===== src/rtl/font_arb_pkg.sv =====
`default_nettype none
// ============================================================================
// Module   : font_arb_pkg
// Brief    : Shared font ROM constants and the rotating first-set picker.
// Revision : 1.0
// ============================================================================
package font_arb_pkg;

  localparam int FONT_ADDR_W  = 11;
  localparam int FONT_DATA_W  = 16;
  localparam int FONT_ROM_LAT = 1;
  localparam int c_MAX_REQ    = 8;

  // One-hot of the first set bit of req[n-1:0], scanning ptr, ptr+1, ... mod n.
  function automatic logic [c_MAX_REQ-1:0] rr_first_onehot(
    input logic [c_MAX_REQ-1:0] req,
    input logic [2:0]           ptr,
    input int                   n
  );
    logic [c_MAX_REQ-1:0] oh;
    logic                 found;
    int                   idx;
    oh    = '0;
    found = 1'b0;
    for (int k = 0; k < c_MAX_REQ; k++) begin
      if (k < n && !found) begin
        idx = (int'(ptr) + k) % n;
        if (req[idx[2:0]]) begin
          oh[idx[2:0]] = 1'b1;
          found        = 1'b1;
        end
      end
    end
    return oh;
  endfunction

endpackage
`default_nettype wire


===== src/rtl/font_rom_arbiter_if.sv =====
`default_nettype none
// ============================================================================
// Module   : font_rom_arbiter_if
// Brief    : Requester/ROM bundle of the shared font ROM arbiter.
// Revision : 1.0
// ============================================================================
interface font_rom_arbiter_if
  import font_arb_pkg::*;
#(
  parameter int N_REQ  = 3,
  parameter int ADDR_W = FONT_ADDR_W,
  parameter int DATA_W = FONT_DATA_W
);
  logic [N_REQ-1:0]        req;
  logic [N_REQ*ADDR_W-1:0] addr;
  logic [N_REQ-1:0]        gnt;
  logic [ADDR_W-1:0]       rom_addr;
  logic [DATA_W-1:0]       rom_data;
  logic [DATA_W-1:0]       rdata;
  logic [N_REQ-1:0]        rvalid;

  modport master (
    output req, addr, rom_data,
    input  gnt, rom_addr, rdata, rvalid
  );

  modport slave (
    input  req, addr, rom_data,
    output gnt, rom_addr, rdata, rvalid
  );
endinterface
`default_nettype wire


===== src/rtl/rr_pick.sv =====
`default_nettype none
// ============================================================================
// Module   : rr_pick
// Brief    : Combinational round-robin winner select (one-hot and index).
// Revision : 1.0
// ============================================================================
module rr_pick
  import font_arb_pkg::*;
#(
  parameter int N_REQ = 3,
  localparam int PTR_W = $clog2(N_REQ)
) (
  input  logic [N_REQ-1:0] req,
  input  logic [PTR_W-1:0] ptr,
  output logic [N_REQ-1:0] win_oh,
  output logic [PTR_W-1:0] win_idx
);

  logic [c_MAX_REQ-1:0] w_oh_full;

  assign w_oh_full = rr_first_onehot(c_MAX_REQ'(req), 3'(ptr), N_REQ);
  assign win_oh    = w_oh_full[N_REQ-1:0];

  always_comb begin
    win_idx = '0;
    for (int k = 0; k < c_MAX_REQ; k++) begin
      if (w_oh_full[k]) win_idx = PTR_W'(k);
    end
  end

endmodule
`default_nettype wire


===== src/rtl/font_rom_arbiter.sv =====
`default_nettype none
// ============================================================================
// Module   : font_rom_arbiter
// Brief    : Round-robin, address-coalescing share of one font ROM.
// Revision : 1.0
// ============================================================================
module font_rom_arbiter
  import font_arb_pkg::*;
#(
  parameter int N_REQ   = 3,
  parameter int ADDR_W  = FONT_ADDR_W,
  parameter int DATA_W  = FONT_DATA_W,
  parameter int ROM_LAT = FONT_ROM_LAT
) (
  input logic               clk,
  input logic               rst,
  font_rom_arbiter_if.slave bus
);

  localparam int c_PTR_W = $clog2(N_REQ);

  logic [c_PTR_W-1:0] r_ptr;
  logic [N_REQ-1:0]   w_win_oh;
  logic [c_PTR_W-1:0] w_win_idx;
  logic [ADDR_W-1:0]  w_win_addr;
  logic [N_REQ-1:0]   w_gnt;
  logic [ADDR_W-1:0]  r_rom_addr;
  logic [N_REQ-1:0]   r_tag_pipe [ROM_LAT+1];
  logic [N_REQ-1:0]   r_rvalid;
  logic [DATA_W-1:0]  r_rdata;

  rr_pick #(.N_REQ(N_REQ)) u_rr_pick (
    .req     (bus.req),
    .ptr     (r_ptr),
    .win_oh  (w_win_oh),
    .win_idx (w_win_idx)
  );

  always_comb begin
    w_win_addr = '0;
    for (int i = 0; i < N_REQ; i++) begin
      if (w_win_oh[i]) w_win_addr = bus.addr[i*ADDR_W +: ADDR_W];
    end
  end

  // Every requester waiting on the winner's address rides the same ROM read.
  for (genvar j = 0; j < N_REQ; j++) begin : g_gnt
    assign w_gnt[j] = rst & bus.req[j] & (bus.addr[j*ADDR_W +: ADDR_W] == w_win_addr);
  end

  assign bus.gnt      = w_gnt;
  assign bus.rom_addr = r_rom_addr;
  assign bus.rvalid   = r_rvalid;
  assign bus.rdata    = r_rdata;

  always_ff @(posedge clk or negedge rst) begin
    if (!rst) begin
      r_ptr      <= '0;
      r_rom_addr <= '0;
      r_rvalid   <= '0;
      r_rdata    <= '0;
      for (int s = 0; s <= ROM_LAT; s++) r_tag_pipe[s] <= '0;
    end else begin
      if (|w_gnt) begin
        r_ptr      <= (w_win_idx == c_PTR_W'(N_REQ-1)) ? '0 : w_win_idx + c_PTR_W'(1);
        r_rom_addr <= w_win_addr;
      end
      // Stage 0 is the issue tag; stage ROM_LAT lines up with rom_data.
      r_tag_pipe[0] <= w_gnt;
      for (int s = 1; s <= ROM_LAT; s++) r_tag_pipe[s] <= r_tag_pipe[s-1];
      r_rvalid <= r_tag_pipe[ROM_LAT];
      if (|r_tag_pipe[ROM_LAT]) r_rdata <= bus.rom_data;
    end
  end

endmodule
`default_nettype wire

===== src/flat_wrapper.sv =====
// flat-port wrapper written by rule: the top's interface ports become plain ports
module font_rom_arbiter_flat import font_arb_pkg::*;
#(
  parameter int N_REQ   = 3,
  parameter int ADDR_W  = FONT_ADDR_W,
  parameter int DATA_W  = FONT_DATA_W,
  parameter int ROM_LAT = FONT_ROM_LAT
)
  (clk, rst, bus_req, bus_addr, bus_rom_data, bus_gnt, bus_rom_addr, bus_rdata, bus_rvalid);
  font_rom_arbiter_if #(.N_REQ(N_REQ), .ADDR_W(ADDR_W), .DATA_W(DATA_W)) bus_i ();
  input logic clk;
  input logic rst;
  input wire logic [$bits(bus_i.req)-1:0] bus_req;
  input wire logic [$bits(bus_i.addr)-1:0] bus_addr;
  input wire logic [$bits(bus_i.rom_data)-1:0] bus_rom_data;
  output wire logic [$bits(bus_i.gnt)-1:0] bus_gnt;
  output wire logic [$bits(bus_i.rom_addr)-1:0] bus_rom_addr;
  output wire logic [$bits(bus_i.rdata)-1:0] bus_rdata;
  output wire logic [$bits(bus_i.rvalid)-1:0] bus_rvalid;
  assign bus_i.req = bus_req;
  assign bus_i.addr = bus_addr;
  assign bus_i.rom_data = bus_rom_data;
  assign bus_gnt = bus_i.gnt;
  assign bus_rom_addr = bus_i.rom_addr;
  assign bus_rdata = bus_i.rdata;
  assign bus_rvalid = bus_i.rvalid;
  font_rom_arbiter #(.N_REQ(N_REQ), .ADDR_W(ADDR_W), .DATA_W(DATA_W), .ROM_LAT(ROM_LAT)) u_core (.clk(clk), .rst(rst), .bus(bus_i));
endmodule

===== config.mk =====
export PLATFORM = asap7
export DESIGN_NAME = font_rom_arbiter_flat
export DESIGN_NICKNAME = d
export VERILOG_FILES = /design/src/rtl/font_arb_pkg.sv /design/src/rtl/font_rom_arbiter_if.sv /design/src/rtl/rr_pick.sv /design/src/rtl/font_rom_arbiter.sv /design/src/flat_wrapper.sv
export SDC_FILE = /design/constraint.sdc
export NUM_CORES = 1
export LEC_CHECK = 0
export BUFFER_PORTS_ARGS = -buffer_cell BUFx2_ASAP7_75t_R
export CORE_MARGIN = 1.5
export CORE_UTILIZATION = 35
export CORNER = BC
export DETAILED_ROUTE_END_ITERATION = 10
export PLACE_DENSITY = 0.61
export SETUP_SLACK_MARGIN = 10.0
export SYNTH_ARGS = -nofsm -noshare
export SYNTH_HDL_FRONTEND = slang
export SYNTH_SLANG_ARGS = --single-unit

===== constraint.sdc =====
# times in ps, capacitances in fF
create_clock -name clk -period 353 [get_ports clk]
set_clock_uncertainty 5 [all_clocks]
set_input_delay 70.6 -clock clk [delete_from_list [all_inputs] [get_ports clk]]
set_output_delay 70.6 -clock clk [all_outputs]
set_load 0.5 [all_outputs]

===== asap7_excerpts/config.mk =====
# Some lines of asap7/config.mk
# A value set with ?= is a default, which the design's own settings replace.
export DONT_USE_CELLS          = *x1p*_ASAP7* *xp*_ASAP7*
export DONT_USE_CELLS          += SDF* ICG*
export IO_PLACER_H             ?= M4
export IO_PLACER_V             ?= M5
export PLACE_DENSITY ?= 0.60
export MIN_ROUTING_LAYER       ?= M2
export MIN_CLK_ROUTING_LAYER   ?= M4
export MAX_ROUTING_LAYER       ?= M7

===== asap7_excerpts/tech.lef =====
# Some lines of asap7/lef/asap7_tech_1x_201209.lef
LAYER M2
  TYPE ROUTING ;
  DIRECTION HORIZONTAL ;
  WIDTH 0.018 ;
  PITCH 0.045 0.036 ;
END M2
LAYER M3
  TYPE ROUTING ;
  DIRECTION VERTICAL ;
  PITCH 0.036 ;
  WIDTH 0.018 ;
END M3
LAYER M4
  TYPE ROUTING ;
  DIRECTION HORIZONTAL ;
  PITCH 0.048 ;
  WIDTH 0.024 ;
END M4
LAYER M5
  TYPE ROUTING ;
  DIRECTION VERTICAL ;
  PITCH 0.048 ;
  WIDTH 0.024 ;
END M5
LAYER M6
  TYPE ROUTING ;
  DIRECTION HORIZONTAL ;
  PITCH 0.064 ;
  WIDTH 0.032 ;
END M6
LAYER M7
  TYPE ROUTING ;
  DIRECTION VERTICAL ;
  PITCH 0.064 ;
  WIDTH 0.032 ;
  TYPE ROUTING ;
  DIRECTION VERTICAL ;
END M7
# Some lines of asap7/lef/asap7sc7p5t_28_R_1x_220121a.lef
SITE asap7sc7p5t
  CLASS CORE ;
  SIZE 0.054 BY 0.270 ;
END asap7sc7p5t

===== asap7_excerpts/setRC.tcl =====
# Some lines of asap7/setRC.tcl
# kohm/um and fF/um, for estimates until the routed wires are extracted.
set_layer_rc -layer M2 -resistance 4.62311E-02 -capacitance 1.84542E-01
set_layer_rc -layer M3 -resistance 3.63251E-02 -capacitance 1.53955E-01
set_layer_rc -layer M4 -resistance 2.03083E-02 -capacitance 1.89434E-01
set_layer_rc -layer M5 -resistance 1.93005E-02 -capacitance 1.71593E-01
set_layer_rc -layer M6 -resistance 1.18619E-02 -capacitance 1.76146E-01
set_layer_rc -layer M7 -resistance 1.25311E-02 -capacitance 1.47030E-01
set_wire_rc -signal -resistance 3.23151E-02 -capacitance 1.73323E-01
set_wire_rc -clock -resistance 5.13971E-02 -capacitance 1.44549E-01

===== asap7_excerpts/cells.lib =====
/* Parts of the Liberty data used for synthesis and timing (excerpt, values as in the source).
   Cells: for some kinds of gate, the type with the most instances after synthesis (run 1). Some
   cells of the worst setup path after layout (run 1) are included. Delay tables are given for some
   arcs of that path, cut to the rows and columns near its slews and loads. Of an arc's conditions,
   only those that set its delay on the path are kept. The other tables are samples, cut to their
   first index points. All files have the units and conditions of the first. Everything else is left
   out. */
/* asap7/lib/NLDM/asap7sc7p5t_AO_RVT_FF_nldm_211120.lib.gz */
library (asap7sc7p5t_AO_RVT_FF_nldm_211120) {
  delay_model : table_lookup;
  capacitive_load_unit (1,ff);
  leakage_power_unit : "1pW";
  time_unit : "1ps";
  voltage_unit : "1V";
  input_threshold_pct_fall : 50;
  input_threshold_pct_rise : 50;
  nom_temperature : 0;
  nom_voltage : 0.77;
  output_threshold_pct_fall : 50;
  output_threshold_pct_rise : 50;
  slew_lower_threshold_pct_fall : 10;
  slew_lower_threshold_pct_rise : 10;
  slew_upper_threshold_pct_fall : 90;
  slew_upper_threshold_pct_rise : 90;
  operating_conditions (PVT_0P77V_0C) {
    process : 1;
    temperature : 0;
    voltage : 0.77;
  }
  lu_table_template (delay_template_7x7_x1) {
    variable_1 : input_net_transition;
    variable_2 : total_output_net_capacitance;
  }
  cell (AO21x1_ASAP7_75t_R) {
    area : 0.08748;
    leakage_power () {
      value : 82.0151;
    }
    pin (Y) {
      direction : output;
      function : "(A1 * A2) + (B)";
    }
    pin (A1) {
      direction : input;
      capacitance : 0.620008;
      rise_capacitance : 0.620008;
      fall_capacitance : 0.611597;
    }
    pin (A2) {
      direction : input;
      capacitance : 0.634173;
      rise_capacitance : 0.634173;
      fall_capacitance : 0.634001;
    }
    pin (B) {
      direction : input;
      capacitance : 0.634463;
      rise_capacitance : 0.626818;
      fall_capacitance : 0.634463;
    }
  }
  cell (AO222x2_ASAP7_75t_R) {
    area : 0.17496;
    pin (Y) {
      direction : output;
      function : "(A1 * A2) + (B1 * B2) + (C1 * C2)";
      timing () {
        related_pin : "C2";
        timing_sense : positive_unate;
        timing_type : combinational;
        when : "(A1 * !A2 * B1 * !B2 * C1)";
        cell_fall (delay_template_7x7_x1) {
          index_1 ("5, 10, 20");
          index_2 ("1.44, 2.88");
          values ( \
            "29.0092, 32.1566", \
            "30.2779, 33.4223", \
            "32.9546, 36.1021" \
          );
        }
      }
    }
    pin (A1) {
      direction : input;
      capacitance : 0.612009;
      rise_capacitance : 0.604263;
      fall_capacitance : 0.612009;
    }
    pin (A2) {
      direction : input;
      capacitance : 0.577875;
      rise_capacitance : 0.577875;
      fall_capacitance : 0.577731;
    }
    pin (B1) {
      direction : input;
      capacitance : 0.608173;
      rise_capacitance : 0.601094;
      fall_capacitance : 0.608173;
    }
    pin (B2) {
      direction : input;
      capacitance : 0.561761;
      rise_capacitance : 0.561761;
      fall_capacitance : 0.56087;
    }
    pin (C1) {
      direction : input;
      capacitance : 0.652363;
      rise_capacitance : 0.652363;
      fall_capacitance : 0.652259;
    }
    pin (C2) {
      direction : input;
      capacitance : 0.609353;
      rise_capacitance : 0.609353;
      fall_capacitance : 0.602179;
    }
  }
}
/* asap7/lib/NLDM/asap7sc7p5t_INVBUF_RVT_FF_nldm_220122.lib.gz */
library (asap7sc7p5t_INVBUF_RVT_FF_nldm_211120) {
  lu_table_template (delay_template_7x7_x1) {
    variable_1 : input_net_transition;
    variable_2 : total_output_net_capacitance;
  }
  cell (BUFx6f_ASAP7_75t_R) {
    area : 0.1458;
    pin (Y) {
      direction : output;
      function : "A";
      timing () {
        related_pin : "A";
        timing_sense : positive_unate;
        timing_type : combinational;
        cell_fall (delay_template_7x7_x1) {
          index_1 ("20, 40");
          index_2 ("2.88, 5.76, 11.52");
          values ( \
            "16.4406, 18.0847, 20.795", \
            "20.8547, 22.59, 25.426" \
          );
        }
      }
    }
    pin (A) {
      direction : input;
      capacitance : 1.33316;
      rise_capacitance : 1.33316;
      fall_capacitance : 1.32962;
    }
  }
  cell (INVx1_ASAP7_75t_R) {
    area : 0.04374;
    leakage_power () {
      value : 32.6162;
    }
    pin (Y) {
      direction : output;
      function : "!A";
    }
    pin (A) {
      direction : input;
      capacitance : 0.683716;
      rise_capacitance : 0.683678;
      fall_capacitance : 0.683716;
    }
  }
}
/* asap7/lib/NLDM/asap7sc7p5t_OA_RVT_FF_nldm_211120.lib.gz */
library (asap7sc7p5t_OA_RVT_FF_nldm_211120) {
  cell (OA21x2_ASAP7_75t_R) {
    area : 0.10206;
    leakage_power () {
      value : 118.393;
    }
    pin (Y) {
      direction : output;
      function : "(A1 * B) + (A2 * B)";
    }
    pin (A1) {
      direction : input;
      capacitance : 0.618357;
      rise_capacitance : 0.61012;
      fall_capacitance : 0.618357;
    }
    pin (A2) {
      direction : input;
      capacitance : 0.64849;
      rise_capacitance : 0.64849;
      fall_capacitance : 0.648421;
    }
    pin (B) {
      direction : input;
      capacitance : 0.636321;
      rise_capacitance : 0.636321;
      fall_capacitance : 0.629252;
    }
  }
}
/* asap7/lib/NLDM/asap7sc7p5t_SIMPLE_RVT_FF_nldm_211120.lib.gz */
library (asap7sc7p5t_SIMPLE_RVT_FF_nldm_250407) {
  lu_table_template (delay_template_7x7) {
    variable_1 : input_net_transition;
    variable_2 : total_output_net_capacitance;
  }
  cell (AND3x4_ASAP7_75t_R) {
    area : 0.20412;
    pin (Y) {
      direction : output;
      function : "(A * B * C)";
      timing () {
        related_pin : "C";
        timing_sense : positive_unate;
        timing_type : combinational;
        cell_fall (delay_template_7x7) {
          index_1 ("10, 20");
          index_2 ("2.88, 5.76, 11.52");
          values ( \
            "21.7647, 24.2998, 28.4729", \
            "25.2036, 27.7414, 31.9049" \
          );
        }
      }
    }
    pin (A) {
      direction : input;
      capacitance : 1.08526;
      rise_capacitance : 1.08323;
      fall_capacitance : 1.08526;
    }
    pin (B) {
      direction : input;
      capacitance : 1.04071;
      rise_capacitance : 1.04071;
      fall_capacitance : 1.00843;
    }
    pin (C) {
      direction : input;
      capacitance : 1.07619;
      rise_capacitance : 1.07619;
      fall_capacitance : 1.0428;
    }
  }
  cell (AND4x2_ASAP7_75t_R) {
    area : 0.11664;
    pin (Y) {
      direction : output;
      function : "(A * B * C * D)";
      timing () {
        related_pin : "A";
        timing_sense : positive_unate;
        timing_type : combinational;
        cell_rise (delay_template_7x7) {
          index_1 ("10, 20");
          index_2 ("1.44, 2.88");
          values ( \
            "25.0184, 28.2908", \
            "27.6553, 30.9214" \
          );
        }
      }
    }
    pin (A) {
      direction : input;
      capacitance : 0.656848;
      rise_capacitance : 0.655768;
      fall_capacitance : 0.656848;
    }
    pin (B) {
      direction : input;
      capacitance : 0.613642;
      rise_capacitance : 0.613642;
      fall_capacitance : 0.602716;
    }
    pin (C) {
      direction : input;
      capacitance : 0.611367;
      rise_capacitance : 0.611367;
      fall_capacitance : 0.600087;
    }
    pin (D) {
      direction : input;
      capacitance : 0.629098;
      rise_capacitance : 0.629098;
      fall_capacitance : 0.616871;
    }
  }
  cell (OR3x2_ASAP7_75t_R) {
    area : 0.10206;
    pin (Y) {
      direction : output;
      function : "(A) + (B) + (C)";
      timing () {
        related_pin : "C";
        timing_sense : positive_unate;
        timing_type : combinational;
        cell_fall (delay_template_7x7) {
          index_1 ("10, 20, 40");
          index_2 ("1.44, 2.88, 5.76");
          values ( \
            "25.3237, 28.2422, 32.9567", \
            "27.023, 29.9376, 34.6591", \
            "29.9781, 32.9546, 37.7433" \
          );
        }
      }
    }
    pin (A) {
      direction : input;
      capacitance : 0.654571;
      rise_capacitance : 0.654571;
      fall_capacitance : 0.653536;
    }
    pin (B) {
      direction : input;
      capacitance : 0.613134;
      rise_capacitance : 0.601292;
      fall_capacitance : 0.613134;
    }
    pin (C) {
      direction : input;
      capacitance : 0.643408;
      rise_capacitance : 0.630368;
      fall_capacitance : 0.643408;
    }
  }
  cell (XNOR2x2_ASAP7_75t_R) {
    area : 0.16038;
    pin (Y) {
      direction : output;
      function : "(A * B) + (!A * !B)";
      timing () {
        related_pin : "A";
        timing_sense : non_unate;
        timing_type : combinational;
        cell_rise (delay_template_7x7) {
          index_1 ("5, 10, 20");
          index_2 ("1.44, 2.88");
          values ( \
            "20.7353, 23.0027", \
            "21.8907, 24.1635", \
            "23.9129, 26.1828" \
          );
        }
      }
    }
    pin (A) {
      direction : input;
      capacitance : 1.08224;
      rise_capacitance : 1.07583;
      fall_capacitance : 1.08224;
    }
    pin (B) {
      direction : input;
      capacitance : 1.01434;
      rise_capacitance : 1.01434;
      fall_capacitance : 0.918217;
    }
  }
}
/* asap7/lib/NLDM/asap7sc7p5t_SEQ_RVT_FF_nldm_220123.lib */
library (asap7sc7p5t_SEQ_RVT_FF_nldm_220123) {
  lu_table_template (delay_template_7x7) {
    variable_1 : input_net_transition;
    variable_2 : total_output_net_capacitance;
  }
  power_lut_template (passive_power_template_7x1) {
    variable_1 : input_transition_time;
  }
  cell (DFFASRHQNx1_ASAP7_75t_R) {
    area : 0.37908;
    leakage_power () {
      value : 190.671;
    }
    pin (QN) {
      direction : output;
      function : "IQN";
      timing () {
        related_pin : "CLK";
        timing_sense : non_unate;
        timing_type : rising_edge;
        cell_fall (delay_template_7x7) {
          index_1 ("10, 20");
          index_2 ("2.88, 5.76");
          values ( \
            "48.2945, 57.9249", \
            "51.0991, 60.73" \
          );
        }
      }
    }
    pin (CLK) {
      direction : input;
      capacitance : 0.503152;
      rise_capacitance : 0.503152;
      fall_capacitance : 0.502958;
      internal_power () {
        when : "(!D * !RESETN * !SETN * !QN)";
        rise_power (passive_power_template_7x1) {
          index_1 ("5, 10");
          values ( \
            "0.3345, 0.32966" \
          );
        }
      }
    }
    pin (D) {
      direction : input;
      capacitance : 0.623429;
      rise_capacitance : 0.623429;
      fall_capacitance : 0.620511;
    }
    pin (RESETN) {
      direction : input;
      capacitance : 0.802909;
      rise_capacitance : 0.802909;
      fall_capacitance : 0.800303;
    }
    pin (SETN) {
      direction : input;
      capacitance : 1.16446;
      rise_capacitance : 1.16211;
      fall_capacitance : 1.16446;
    }
    ff (IQN,IQNN) {
      clear : "!SETN";
      clocked_on : "CLK";
      next_state : "!D";
      preset : "!RESETN";
    }
  }
}

## Word level (Yosys, flattened, before mapping)

Index checks and enable logic that the tools add are counted.

- Reductions and logical operators: 5
- $mul: 0
- Eq/ne operators: 4
- Divide/modulo/power cells: 3
- Muxes and demuxes: 31
- Bitwise operators: 8
- Order comparisons: 6
- Shift-type cells: 0
- Add/sub/neg operators: 3

Operator list:

| operator | number |
|---|---|
| 32-bit by 3-bit modulo with 32-bit output, second input constant | 2 |
| 8-bit two-way mux | 5 |
| 11-bit equality test | 3 |
| 11-bit two-way mux | 3 |
| 3-bit by 3-bit modulo with 32-bit output, second input constant | 1 |
| 8-bit OR | 2 |
| 2-bit two-way mux | 7 |
| 3-bit by 4-bit less-than comparator with 1-bit output, second input constant | 3 |
| 1-bit two-way mux | 10 |
| 1-bit binary-select mux with 3-bit select | 3 |
| 1-bit demux with 3-bit select | 3 |
| 3-bit by 1-bit >= comparator with 1-bit output, second input constant | 3 |
| 1-bit AND | 6 |
| 3-bit OR reduction | 2 |
| 2-bit by 1-bit adder with 3-bit output, second input constant | 1 |
| 2-bit by 2-bit adder with 3-bit output, second input constant | 1 |
| 1-bit logical AND | 3 |
| 2-bit by 1-bit adder with 2-bit output, second input constant | 1 |
| 2-bit equality test, second input constant | 1 |

- Memory bits (writable): 0
- Bits in latches: 0
- Memories kept: 0
- Output and inout port bits: 33
- Memory bits (read-only): 0
- Word-level logic and storage cells: 66
- Register bits: 38
- Bits of input ports: 54

## Depth between registers and ports, before layout

Gate-level depths: netlist (run 1).

- Depth in word-level cells: 21
- Depth in mapped cells: 12
- Gate-level depth less buffers: 9

## Cells and area by module

Synthesis (run 1) repeated with hierarchy kept, for this count alone.

- Cells, all modules: 354
- Area total of the unflattened synthesis: 45.140 µm²

Modules (own cells, without submodules):

| module | cells each | seq. area each (µm²) | area each (µm²) | times used |
|---|---|---|---|---|
| font_rom_arbiter | 340 | 14.405 | 43.813 | 1 |
| rr_pick | 14 | 0.000 | 1.327 | 1 |

## Worst setup path before layout (run 1)

No wires, ideal clock.

- Kind: input to output
- Start point: input bus_req[2]
- End point: output bus_gnt[1]
- Slack: -8.2 ps
- Data arrival time: 285.6 ps
- Buffers on the path: 3
- Stages on the path: 10
- Data required time: 277.4 ps
- Cells stage by stage: BUFx6f > INVx2 > OA21x2 > OA21x2 > BUFx3 > AO222x2 > XNOR2x2 > AND5x1 > AND4x2 > BUFx6f

- Word-level cells in the longest chain between the ends: 14
- Elaborated cells between the ends (all ways): 21
- Classes of those cells: eq/ne: 1; mux: 17; bitwise: 3

Ends and longest elaborated chain:

| element | RTL line | RTL |
|---|---|---|
| start, declared | flat_wrapper.sv:13 | `input wire logic [$bits(bus_i.req)-1:0] bus_req;` |
| 1-bit binary-select mux with 3-bit select | font_arb_pkg.sv:28 | `if (req[idx[2:0]]) begin` |
| 1-bit two-way mux (not written as such) | font_arb_pkg.sv:28 |  |
| 8-bit two-way mux | font_arb_pkg.sv:28 |  |
| 8-bit OR (no line) | -- |  |
| 8-bit two-way mux | font_arb_pkg.sv:28 |  |
| 8-bit two-way mux | font_arb_pkg.sv:26 | `if (k < n && !found) begin` |
| 8-bit OR (no line) | -- |  |
| 8-bit two-way mux | font_arb_pkg.sv:28 |  |
| 8-bit two-way mux * | font_arb_pkg.sv:26 |  |
| 11-bit two-way mux (2 in series) | font_rom_arbiter.sv:42 | `if (w_win_oh[i]) w_win_addr = bus.addr[i*ADDR_W +: ADDR_W];` |
| 11-bit two-way mux * | font_rom_arbiter.sv:42 |  |
| 11-bit equality test * | font_rom_arbiter.sv:48 | `assign w_gnt[j] = rst & bus.req[j] & (bus.addr[j*ADDR_W +: ADDR_W] == w_win_addr);` |
| 1-bit AND * | font_rom_arbiter.sv:48 |  |
| end, declared | flat_wrapper.sv:16 | `output wire logic [$bits(bus_i.gnt)-1:0] bus_gnt;` |

Mark *: on every way between the ends. The rest lies on a longest branch, timed or not. The select of a mux whose other input is x is not followed.

## Final worst setup path (run 1)

- Start point: register u_core.r_ptr[1]
- End point: output bus_gnt[1]

- Word-level cells in the longest chain between the ends: 17
- Elaborated cells between the ends (all ways): 41
- Classes of those cells: add/sub: 2; div: 3; order compare: 6; eq/ne: 1; mux: 23; bitwise: 3; reduce/logical: 3

Ends and longest elaborated chain:

| element | RTL line | RTL |
|---|---|---|
| start, declared | font_rom_arbiter.sv:22 | `logic [c_PTR_W-1:0] r_ptr;` |
| start signal, assigned | font_rom_arbiter.sv:65 | `r_ptr <= (w_win_idx == c_PTR_W'(N_REQ-1)) ? '0 : w_win_idx + c_PTR_W'(1);` |
| 2-bit by 1-bit adder with 3-bit output or 3-bit by 3-bit modulo with 32-bit output (tied branches) | font_arb_pkg.sv:27 | `idx = (int'(ptr) + k) % n;` |
| 32-bit by 3-bit modulo with 32-bit output (tied with other cells) | font_arb_pkg.sv:27 |  |
| 3-bit by 4-bit less-than comparator with 1-bit output (not written as such) (tied with other cells) | font_arb_pkg.sv:29 | `oh[idx[2:0]] = 1'b1;` |
| 1-bit logical AND (not written as such) or 1-bit two-way mux (tied branches) | font_arb_pkg.sv:29 |  |
| 1-bit two-way mux (not written as such) or 1-bit demux with 3-bit select (tied branches) | font_arb_pkg.sv:29 |  |
| 1-bit demux with 3-bit select or 8-bit two-way mux (tied branches) | font_arb_pkg.sv:29, font_arb_pkg.sv:28 |  |
| 8-bit OR (no line) | -- |  |
| 8-bit two-way mux | font_arb_pkg.sv:28 |  |
| 8-bit two-way mux | font_arb_pkg.sv:26 |  |
| 8-bit OR (no line) | -- |  |
| 8-bit two-way mux | font_arb_pkg.sv:28 |  |
| 8-bit two-way mux * | font_arb_pkg.sv:26 |  |
| 11-bit two-way mux (2 in series) | font_rom_arbiter.sv:42 |  |
| 11-bit two-way mux * | font_rom_arbiter.sv:42 |  |
| 11-bit equality test * | font_rom_arbiter.sv:48 |  |
| 1-bit AND * | font_rom_arbiter.sv:48 |  |

Marked as above.

## Cells and area after synthesis (run 1), for the excerpt's cell types

Instances and area:

| cell | number | area (µm²) |
|---|---|---|
| INVx1 | 54 | 2.362 |
| DFFASRHQNx1 | 38 | 14.405 |
| AO21x1 | 30 | 2.624 |
| OA21x2 | 20 | 2.041 |
| XNOR2x2 | 8 | 1.283 |
| BUFx6f | 5 | 0.729 |
| AO222x2 | 4 | 0.700 |
| AND4x2 | 1 | 0.117 |
| OR3x2 | 1 | 0.102 |
| types not in the excerpt (32) | 159 | 17.598 |
| total | 320 | 41.961 |

## Worst setup path after layout (run 1), arc by arc

Extracted parasitics: loads include the wires, and delays are computed at the effective capacitance, not at the whole load.

- Kind: register to output
- Clock arrival at the launching flip-flop: 41.8 ps

Arcs:

| cell | arc | transitions | wire delay to the input (ps) | slew at the input (ps) | load capacitance (fF) | arc delay (ps) | output arrival (ps) |
|---|---|---|---|---|---|---|---|
| DFFASRHQNx1 | CLK->QN | rise->fall | 0.0 | 17.2 | 3.25 | 51.4 | 93.2 |
| BUFx6f | A->Y | fall->fall | 0.4 | 29.4 | 5.70 | 19.5 | 113.1 |
| OR3x2 | C->Y | fall->fall | 1.5 | 10.6 | 3.35 | 29.0 | 143.6 |
| AND3x4 | C->Y | fall->fall | 0.3 | 15.4 | 5.02 | 25.0 | 169.0 |
| AO222x2 | C2->Y | fall->fall | 1.1 | 12.8 | 2.80 | 33.9 | 204.0 |
| XNOR2x2 | A->Y | fall->rise | 0.2 | 14.9 | 0.97 | 22.1 | 226.2 |
| AND5x1 | A->Y | rise->rise | 0.1 | 7.5 | 0.91 | 25.8 | 252.2 |
| AND4x2 | A->Y | rise->rise | 0.1 | 13.1 | 2.18 | 27.4 | 279.8 |
| BUFx3 | A->Y | rise->rise | 0.2 | 14.3 | 0.83 | 13.6 | 293.5 |

- Data arrival time: 293.6 ps
- Data required time: 277.4 ps
- Slack: -16.2 ps

==> run metrics, run 1 <==
outcome=finished with violations; failing checks=setup timing; Starting Density=35.6%; clk slew on worst S/H paths=17 ps; area delta synth->final=31.5%; Synth Register Bits=38; average routed wire per standard cell=2.01 um; Port-buffer cells=86; post-DP HPWL=923 um; fillcell total=648; most frequent cells after synthesis=54 x INVx1, 38 x DFFASRHQNx1, 30 x AO21x1, 20 x OA21x2, 19 x NOR2x1; Post-DRT Antenna Nets=0; Synth area leader=DFFASRHQNx1; Clk network pwr share=18.4%; RSZ-0062 raised after global routing=true; CORE AREA=118 um^2; Sw Ratio=34.6%; FP Rows=40; max incr delay on CP=51 ps; Slew headroom=37.3%; die height=13.9 um; # IOs=87; sequential share of power=29.7%; max_cap viols=0; post-synthesis async set-or-reset flop share=100%; maximum clock rate=2.71 GHz; max-slew violation count=0; ys flop type=DFFASRHQNx1; antenna diode count=0; die area=195 um^2; GRT Total Usage=6.86%; WP data arrival=294 ps; CTS max path bufs=2; Tot Pwr=0.670 mW; Congestion Overflow GR=0; top-count cell post-synth=INVx1; Clock Latency Late Sink=42 ps; yosys warns=1; CP Class=reg2out; top cell type's share of synthesized area=34.3%; crit path time final=369 ps; CTS Buf Count=5; first-pass GRT wire length=1740 um; hold crit path type=reg2reg; Netlist cell types=41; Internal=0.438 mW; Sw Pwr=0.232 mW; PwrDens=12,100 nW/um^2; Root Buffer=BUFx4; CP Launch Type=flop; PnR worst setup slack=-16.2 ps; Hold Slack=26.5 ps; register area share after synthesis=34.3%; # setup viols final=3; leakage power=31.3 nW; final setup TNS=-39.0 ps; Cell Chain, Critical Path=BUFx6f > OR3x2 > AND3x4 > AO222x2 > XNOR2x2 > AND5x1 > AND4x2 > BUFx3; R2R setup slack=33 ps; first drt pass iteration count=4; largest net degree at the start of global routing=39; Final nets=523; Sinks on Clock Net=38; share of post-route cells with drive strength above 1=42.2%; Mapped Cells=320; CTS tree=done; die width=13.9 um; Avg Vias per Cell=6.60; Hold Violations, Final=0; DRC viols=0; H-tree levels=2; CP Max Fanout=6; data required time of the worst path=277 ps; Max IR drop VDD=4.51 mV; slowest CP cell=DFFASRHQNx1; vias in the first global route=3,350; WL final=1110 um; initial drt markers=77; routability cong.=0.591; mapped cell area=42.0 um^2; measured slew at the worst slew-check pin=201 ps; endpoint class of the critical path=primary output; vias post-DR=3,626; synth top area cells=DFFASRHQNx1 34%, AO21x1 6.3%, INVx1 5.6%; Final period util=105%; final core occ=46.8%; syn_area_per_cell=0.131 um^2; combinational share of power=51.9%
## per-stage QoR
| step | cell area (um^2) | cells | worst slack (ps) |
|---|---|---|---|
| 2_1_floorplan | 43.8 | 357 | 1.29 |
| 3_3_place_gp | 53.0 | 531 | 0.986 |
| 3_5_place_dp | 53.0 | 531 | -0.538 |
| 4_1_cts | 55.1 | 548 | -15.2 |
| 5_1_grt | 55.2 | 549 | -23.6 |
| 6_report | 55.2 | 549 | -16.2 |
## cell families (layout without fill, tap and decap cells)
kind of cell              after synthesis  count (layout)  share of synthesized area [%]
AOI/OAI and AO/OA                     113             113                           32.0
and+or+nand+nor                        87              87                           20.3
buffers and inverters                  72             184                           9.80
DFF                                    38              38                           34.3
xor gates and xnor gates                9               9                           3.47
other                                   1              38                          0.104
## worst max-delay path, delay by kind of cell, from the launching register on
family / cells / cell delay, ps
and+or+nand+nor: 4 / 107
DFF: 1 / 51
AOI/OAI and AO/OA: 1 / 34
buffers and inverters: 2 / 33
xor gates and xnor gates: 1 / 22
## what timing repair did
item / CTS / global route
setup buffers: 9 / 1
pin swaps: 10 / 8
gates cloned: 1 / 0
hold buffers: 0 / 0
endpoints found under the setup margin: 3 / 3
gates resized for setup: 5 / 0
## final timing paths
| check | start | to | cells after the start |
|---|---|---|---|
| min in group asynchronous | rst | u_core.bus.rdata[11] | 2 |
| hold reg to reg | u_core.r_tag_pipe[4] | u_core.r_tag_pipe[1] | 1 |
| max in group asynchronous | rst | u_core.bus.rom_addr[3] | 2 |
| hold / removal | u_core.r_tag_pipe[4] | u_core.r_tag_pipe[1] | 1 |
| setup reg to reg | u_core.r_ptr[1] | u_core.bus.rom_addr[1] | 10 |
| setup / recovery | u_core.r_ptr[1] | bus_gnt[1] | 8 |
## sequential cells by signal, indices dropped and copies added (netlist names)
signal and count:
u_core.r_ptr 2, u_core.bus.rdata 16, u_core.r_tag_pipe 6, u_core.bus.rvalid 3, u_core.bus.rom_addr 11
## cell usage in the layout, fill, tap and decap left out, drive strengths merged
cell       instances
INV               55
NOR3               1
NOR2              20
OA21              20
OR3               15
OA211             12
AND4              11
BUF              129
OR2                1
AND3               3
NAND3              4
OAI21              8
TIEHI             38
AO221              7
OA222              1
AO22               4
AOI21             11
AND5               6
AND2               4
AOI211             2
OA22               3
OA31               5
AO33               1
AO222              4
AOI22              4
OR4                6
NAND2             16
DFFASRHQN         38
XNOR2              9
AO21              31
## metal layers
metal,global-route usage [%],vias up,part of all wire (%),routed length (um)
M1,-,1393,-,-
M2,15.1,1930,37,407
M3,13.6,251,47,517
M4,2.39,50,11,125
M5,2.45,2,5.0,55
M6,0,0,0,0
M7,0,-,0,0
## final cells by class
cell class / count / area (um^2) / share of cell area [%]
flip-flops and latches: 38 / 14.4 / 26.1
tie cells: 38 / 1.66 / 3.01
well taps: 80 / 2.33 / 4.23
repair buffers: 122 / 9.81 / 17.8
multi-input cells: 209 / 23.5 / 42.6
clock buffers: 7 / 0.977 / 1.77
inverters: 55 / 2.46 / 4.46
## power by group through the flow
stage / clock, mW / combinational (mW) / sequential (mW)
finish: 0.123 / 0.348 / 0.199
global route: 0.130 / 0.364 / 0.202
CTS: 0.125 / 0.347 / 0.200
detailed placement: 0 / 0.333 / 0.203
global placement: 0 / 0.332 / 0.202
floorplan: 0 / 0.230 / 0.201
Note: power is estimated with default switching activity, not from simulation.
==> run 2: changes to the inputs <==
- SYNTH_HIERARCHICAL: unset -> 1
- SYNTH_MINIMUM_KEEP_SIZE: unset -> 0
==> run metrics, run 2 <==
outcome=finished with violations; failing checks=setup timing; CP Class=reg2out; CP Max Fanout=6; Cell Chain, Critical Path=INVx2 > INVx2 > AO22x2 > OA21x2 > BUFx6f > BUFx6f > OR4x1 > AND4x1 > AND5x1 > AND4x1 > AND3x1 > BUFx3; Port-buffer cells=86; reg-to-reg critical path endpoint=u_core/bus.rom_addr[6]; max_cap viols=0; largest net degree at the start of global routing=33; FF-to-FF Start=u_core/r_ptr[0]; mapped cell area=45.1 um^2; post-synthesis async set-or-reset flop share=100%; slowest CP cell=DFFASRHQNx1; H-tree levels=2; average routed wire per standard cell=1.96 um; CORE AREA=126 um^2; R2R setup slack=-1 ps; die width=14.4 um; CP Launch Type=flop; Adder-Cell Fraction of Synth Area=0%; Post-DRT Antenna Nets=0; Clock Latency Late Sink=41 ps; Simple-Gate Fraction of Synth Area=20.9%; Hold Slack=18.9 ps; CTS max path bufs=2; top-count cell post-synth=INVx1; data required time of the worst path=277 ps; ys flop type=DFFASRHQNx1; area occupied by multi-input gates=26.0 um^2; WL final=1210 um; post-synthesis compound-gate area fraction=31.1%; first-pass GRT wire length=1870 um; Non-Filler Instances=616; Synth area leader=DFFASRHQNx1; post-DP HPWL=995 um; top cell type's share of synthesized area=31.9%; CTS tree=done; area delta synth->final=36.8%; Final nets=588; antenna diode count=0; leakage power=36.7 nW; vias post-DR=3,953; Tot Pwr=0.599 mW; Synth Register Bits=38; initial drt markers=54; yosys warns=34; most common cell after layout, fill and taps aside=BUFx2; most frequent cells after synthesis=60 x INVx1, 38 x DFFASRHQNx1, 33 x AO21x1, 23 x NAND2x1, 22 x OR3x1; max incr delay on CP=44 ps; measured slew at the worst slew-check pin=200 ps; hold crit path type=in2async; Cells after DPL=590; Starting Density=36.0%; post-route cell area=61.8 um^2; Post-CTS Hold Buffers=0; Avg Vias per Cell=6.42; Hold Violations, Final=0; GRT Total Usage=6.95%; Congestion Overflow GR=0; FF+latch area=14.4 um^2; DRC viols=0; xor/xnor share of the synthesized area=4.62%; Final period util=110%; die height=14.4 um; Sinks on Clock Net=38; Netlist cell types=41; register area share after synthesis=31.9%; Crit path max-delay family=simple AND/OR/NAND/NOR gates; syn_area_per_cell=0.128 um^2; PnR worst setup slack=-34.9 ps; share of post-route cells with drive strength above 1=46.6%; Root Buffer=BUFx4; WP data arrival=312 ps; max-slew violation count=0; maximum clock rate=2.58 GHz; synth top area cells=DFFASRHQNx1 32%, AO21x1 6.4%, INVx1 5.8%; routability cong.=0.556; max FFs per register=16; RSZ-0062 raised after global routing=true; # IOs=87; most frequent cells in the layout=86 x BUFx2, 56 x BUFx3, 55 x INVx1, 38 x DFFASRHQNx1, 38 x TIEHIx1; vias in the first global route=3,630; R2R depth=17; clk slew on worst S/H paths=16 ps; Slew headroom=37.5%; Max IR drop VDD=2.52 mV; die area=206 um^2; placed cell area=58.7 um^2; # setup viols final=4; endpoint class of the critical path=primary output; CP bufs+invs=5; PwrDens=9700 nW/um^2; Mapped Cells=354; fillcell total=687; crit path time final=388 ps; CTS Buf Count=5; largest family of logic cells by synthesized area=compound AO/OA/AOI/OAI gates; FP Rows=41; first drt pass iteration count=4
-- run 2: cell types whose count changed after synthesis, moves of 6 or more --
cell / before / now
OR3x1: 14 / 22
INVx1: 54 / 60
AO22x1: 3 / 10
AOI21x1: 11 / 5
NAND2x1: 16 / 23
AND4x1: 10 / 4
-- run 2: how the worst max path moves through the flow --
stage	start	slack, ps	end	cells past startpoint
2_1_floorplan	bus_req[0]	-15	bus_gnt[2]	12
3_3_place_gp	bus_req[0]	-18	bus_gnt[1]	12
3_5_place_dp	bus_req[0]	-19	bus_gnt[1]	12
4_1_cts	u_core/r_ptr[0]	-31	bus_gnt[2]	13
5_1_grt	u_core/r_ptr[0]	-42	bus_gnt[2]	13
6_report	u_core/r_ptr[0]	-35	bus_gnt[1]	12
-- run 2: area by class of cell --
class | instances | area share (%)
tie cells | 38 | 2.69
repair buffers | 157 | 22.0
clock buffers | 7 | 1.06
flip-flops and latches | 38 | 23.3
inverters | 64 | 4.93
well taps | 82 | 3.87
multi-input cells | 230 | 42.1
-- run 2: what timing repair did --
action	CTS	global route
endpoints found under the setup margin	11	16
resized for setup	20	3
pin swaps	13	10
gates cloned	3	0
setup buffers	11	5
-- run 2: per-layer routing --
layer / routed length [um] / GRT usage [%] / up-vias
M5: 49 / 2.16 / 0
M4: 104 / 1.82 / 49
M7: 0 / 0 / -
M1: - / - / 1526
M3: 578 / 14.0 / 250
M2: 474 / 15.9 / 2128
M6: 0 / 0 / 0
-- run 2: where the power goes --
group | internal [mW] | total (mW) | switching, mW
combinational | 0.187 | 0.341 | 0.154
sequential | 0.151 | 0.168 | 0.0167
clock | 0.0413 | 0.0904 | 0.0492
-- run 2: worst reg2reg max path, stage delays in order (launching register included) --
cell and delay, ps:
DFFASRHQNx1 44, INVx2 12, INVx2 10, AO21x1 17, AOI221x1 13, BUFx6f 20
BUFx6f 17, NAND2x2 6, OA211x2 27, BUFx3 15, AOI22x1 10, AND5x1 30
AND4x2 26, BUFx3 14, AO31x2 27, BUFx6f 18, OA21x2 16, AO21x2 12
-- run 2: stage by stage --
step,setup WS (ps),util [%],TNS [ps]
floorplan,-14.7,-,-14.7
global placement,-18.4,46.7,-215
detailed placement,-19.3,46.7,-232
CTS,-30.6,48.7,-85.0
global route,-42.4,49.2,-176
finish,-34.9,49.2,-95.8
-- run 2: cells by family (layout without fill, tap and decap cells) --
group / Yosys count / after routing
compound gates: 116 / 116
simple gates: 100 / 101
buf+inv: 86 / 228
flops: 38 / 38
xor+xnor: 13 / 13
other cells: 1 / 38
==> run 3: changes to the inputs <==
- CTS_BUF_LIST: unset -> BUFx4_ASAP7_75t_R BUFx8_ASAP7_75t_R BUFx16f_ASAP7_75t_R
==> run metrics, run 3 (synthesized netlist as in run 2, its figures left out) <==
share of post-route cells with drive strength above 1=46.6%; Hold Slack=18.9 ps; sequential share of power=27.8%; CP Class=reg2out; Final nets=588; # setup viols final=4; post-route cell area=61.8 um^2; post-DP HPWL=995 um; R2R setup slack=-0.6 ps; Cell Chain, Critical Path=INVx2 > INVx2 > AO22x2 > OA21x2 > BUFx6f > BUFx6f > OR4x1 > AND4x1 > AND5x1 > AND4x1 > AND3x1 > BUFx3; crit path time final=389 ps; Sinks on Clock Net=38; Post-DRT Antenna Nets=0; Hold Violations, Final=0; WP data arrival=313 ps; initial drt markers=56; most common cell after layout, fill and taps aside=BUFx2; Clock Latency Late Sink=40 ps; RSZ-0062 raised after global routing=true; outcome=finished with violations; max-slew violation count=0; most frequent cells in the layout=84 x BUFx2, 56 x BUFx3, 55 x INVx1, 38 x DFFASRHQNx1, 38 x TIEHIx1; FP Rows=41; Tot Pwr=0.605 mW; max_cap viols=0; vias in the first global route=3,620; GRT Total Usage=6.96%; Starting Density=36.0%; area delta synth->final=36.9%; combinational share of power=56.3%; routability cong.=0.556; CTS Buf Count=5; M3 wire length=581 um; final core occ=49.2%; Internal=0.385 mW; Clk network pwr share=15.9%; FF-to-FF Start=u_core/r_ptr[0]; first-pass GRT wire length=1870 um; PnR worst setup slack=-35.6 ps; Sw Ratio=36.2%; CORE AREA=126 um^2; R2R depth=17; failing checks=setup timing; max incr delay on CP=44 ps; reg-to-reg critical path endpoint=u_core/bus.rom_addr[6]; die area=206 um^2; Slew headroom=37.5%; hold crit path type=in2async; # IOs=87; Congestion Overflow GR=0; H-tree levels=2; slowest CP cell=DFFASRHQNx1; Max IR drop VDD=2.53 mV; CTS max path bufs=2; maximum clock rate=2.57 GHz; leakage power=36.8 nW; Cells after DPL=590; endpoint class of the critical path=primary output; CTS tree=done; die width=14.4 um; Sw Pwr=0.219 mW; vias post-DR=3,929; Final period util=110%; M4 wire len=108 um; Port-buffer cells=86; max FFs per register=16; WL final=1210 um; antenna diode count=0; CP Launch Type=flop; clk slew on worst S/H paths=16 ps; first drt pass iteration count=4; largest net degree at the start of global routing=33; Avg Vias per Cell=6.38; placed cell area=58.7 um^2; measured slew at the worst slew-check pin=200 ps; wire length on M2=470 um; Non-Filler Instances=616; average routed wire per standard cell=1.96 um; data required time of the worst path=277 ps; CP Max Fanout=6; DRC viols=0; PwrDens=9780 nW/um^2; Root Buffer=BUFx4; die height=14.4 um
==> run 3: cell types whose count changed in the layout (fill, tap and decap cells not counted) <==
cell,change
BUFx4,+2
BUFx2,-2
==> run 3: timing repair <==
item,in CTS,in global routing
endpoints found under the hold margin,0,0
gates cloned,3,0
pin swaps,13,10
endpoints found under the setup margin,11,16
hold buffers,0,0
resized for setup,20,3
setup buffers,11,5
==> run 3: worst max path at each step <==
| stage | from | endpoint | slack, ps |
|---|---|---|---|
| floorplan | bus_req[0] | bus_gnt[2] | -15 |
| global placement | bus_req[0] | bus_gnt[1] | -18 |
| detailed placement | bus_req[0] | bus_gnt[1] | -19 |
| CTS | u_core/r_ptr[0] | bus_gnt[2] | -31 |
| global route | u_core/r_ptr[0] | bus_gnt[2] | -42 |
| finish | u_core/r_ptr[0] | bus_gnt[1] | -36 |
==> run 3: critical path: cells and delay by family, from the launching register on <==
| kind | cells | cell delay (ps) |
|---|---|---|
| and+or+nand+nor | 5 | 114 |
| buffers and inverters | 5 | 67 |
| AOI/OAI and AO/OA | 2 | 44 |
| DFF | 1 | 44 |
==> run 3: power groups by stage <==
stage                     logic (mW)  registers (mW)  clock network (mW)
final                          0.340           0.168              0.0962
after floorplan                0.212           0.169                   0
after global placement         0.317           0.171                   0
after detailed placement       0.318           0.171                   0
after global routing           0.355           0.170               0.102
after CTS                      0.336           0.168              0.0973
==> run 3: per-layer routing <==
layer	track usage, %	vias up	part of all wire (%)
M2	15.9	2122	39
M4	1.82	49	8.9
M3	14.0	232	48
M5	2.16	0	4.1
M1	-	1526	-
M7	0	-	0
M6	0	0	0
==> run 3: layout make-up <==
cell class | instances | area [um^2]
clock buffers | 7 | 0.714
fillers | 689 | 63.7
inverters | 64 | 3.05
multi-input cells | 230 | 26.0
flip-flops and latches | 38 | 14.4
well taps | 82 | 2.39
tie cells | 38 | 1.66
repair buffers | 157 | 13.6
==> run 3: metrics by stage <==
step	worst slack, ps	TNS, ps
6_report	-35.6	-95.3
5_1_grt	-42.3	-175
4_1_cts	-30.6	-85.0
3_5_place_dp	-19.3	-232
3_3_place_gp	-18.4	-215
2_1_floorplan	-14.7	-14.7
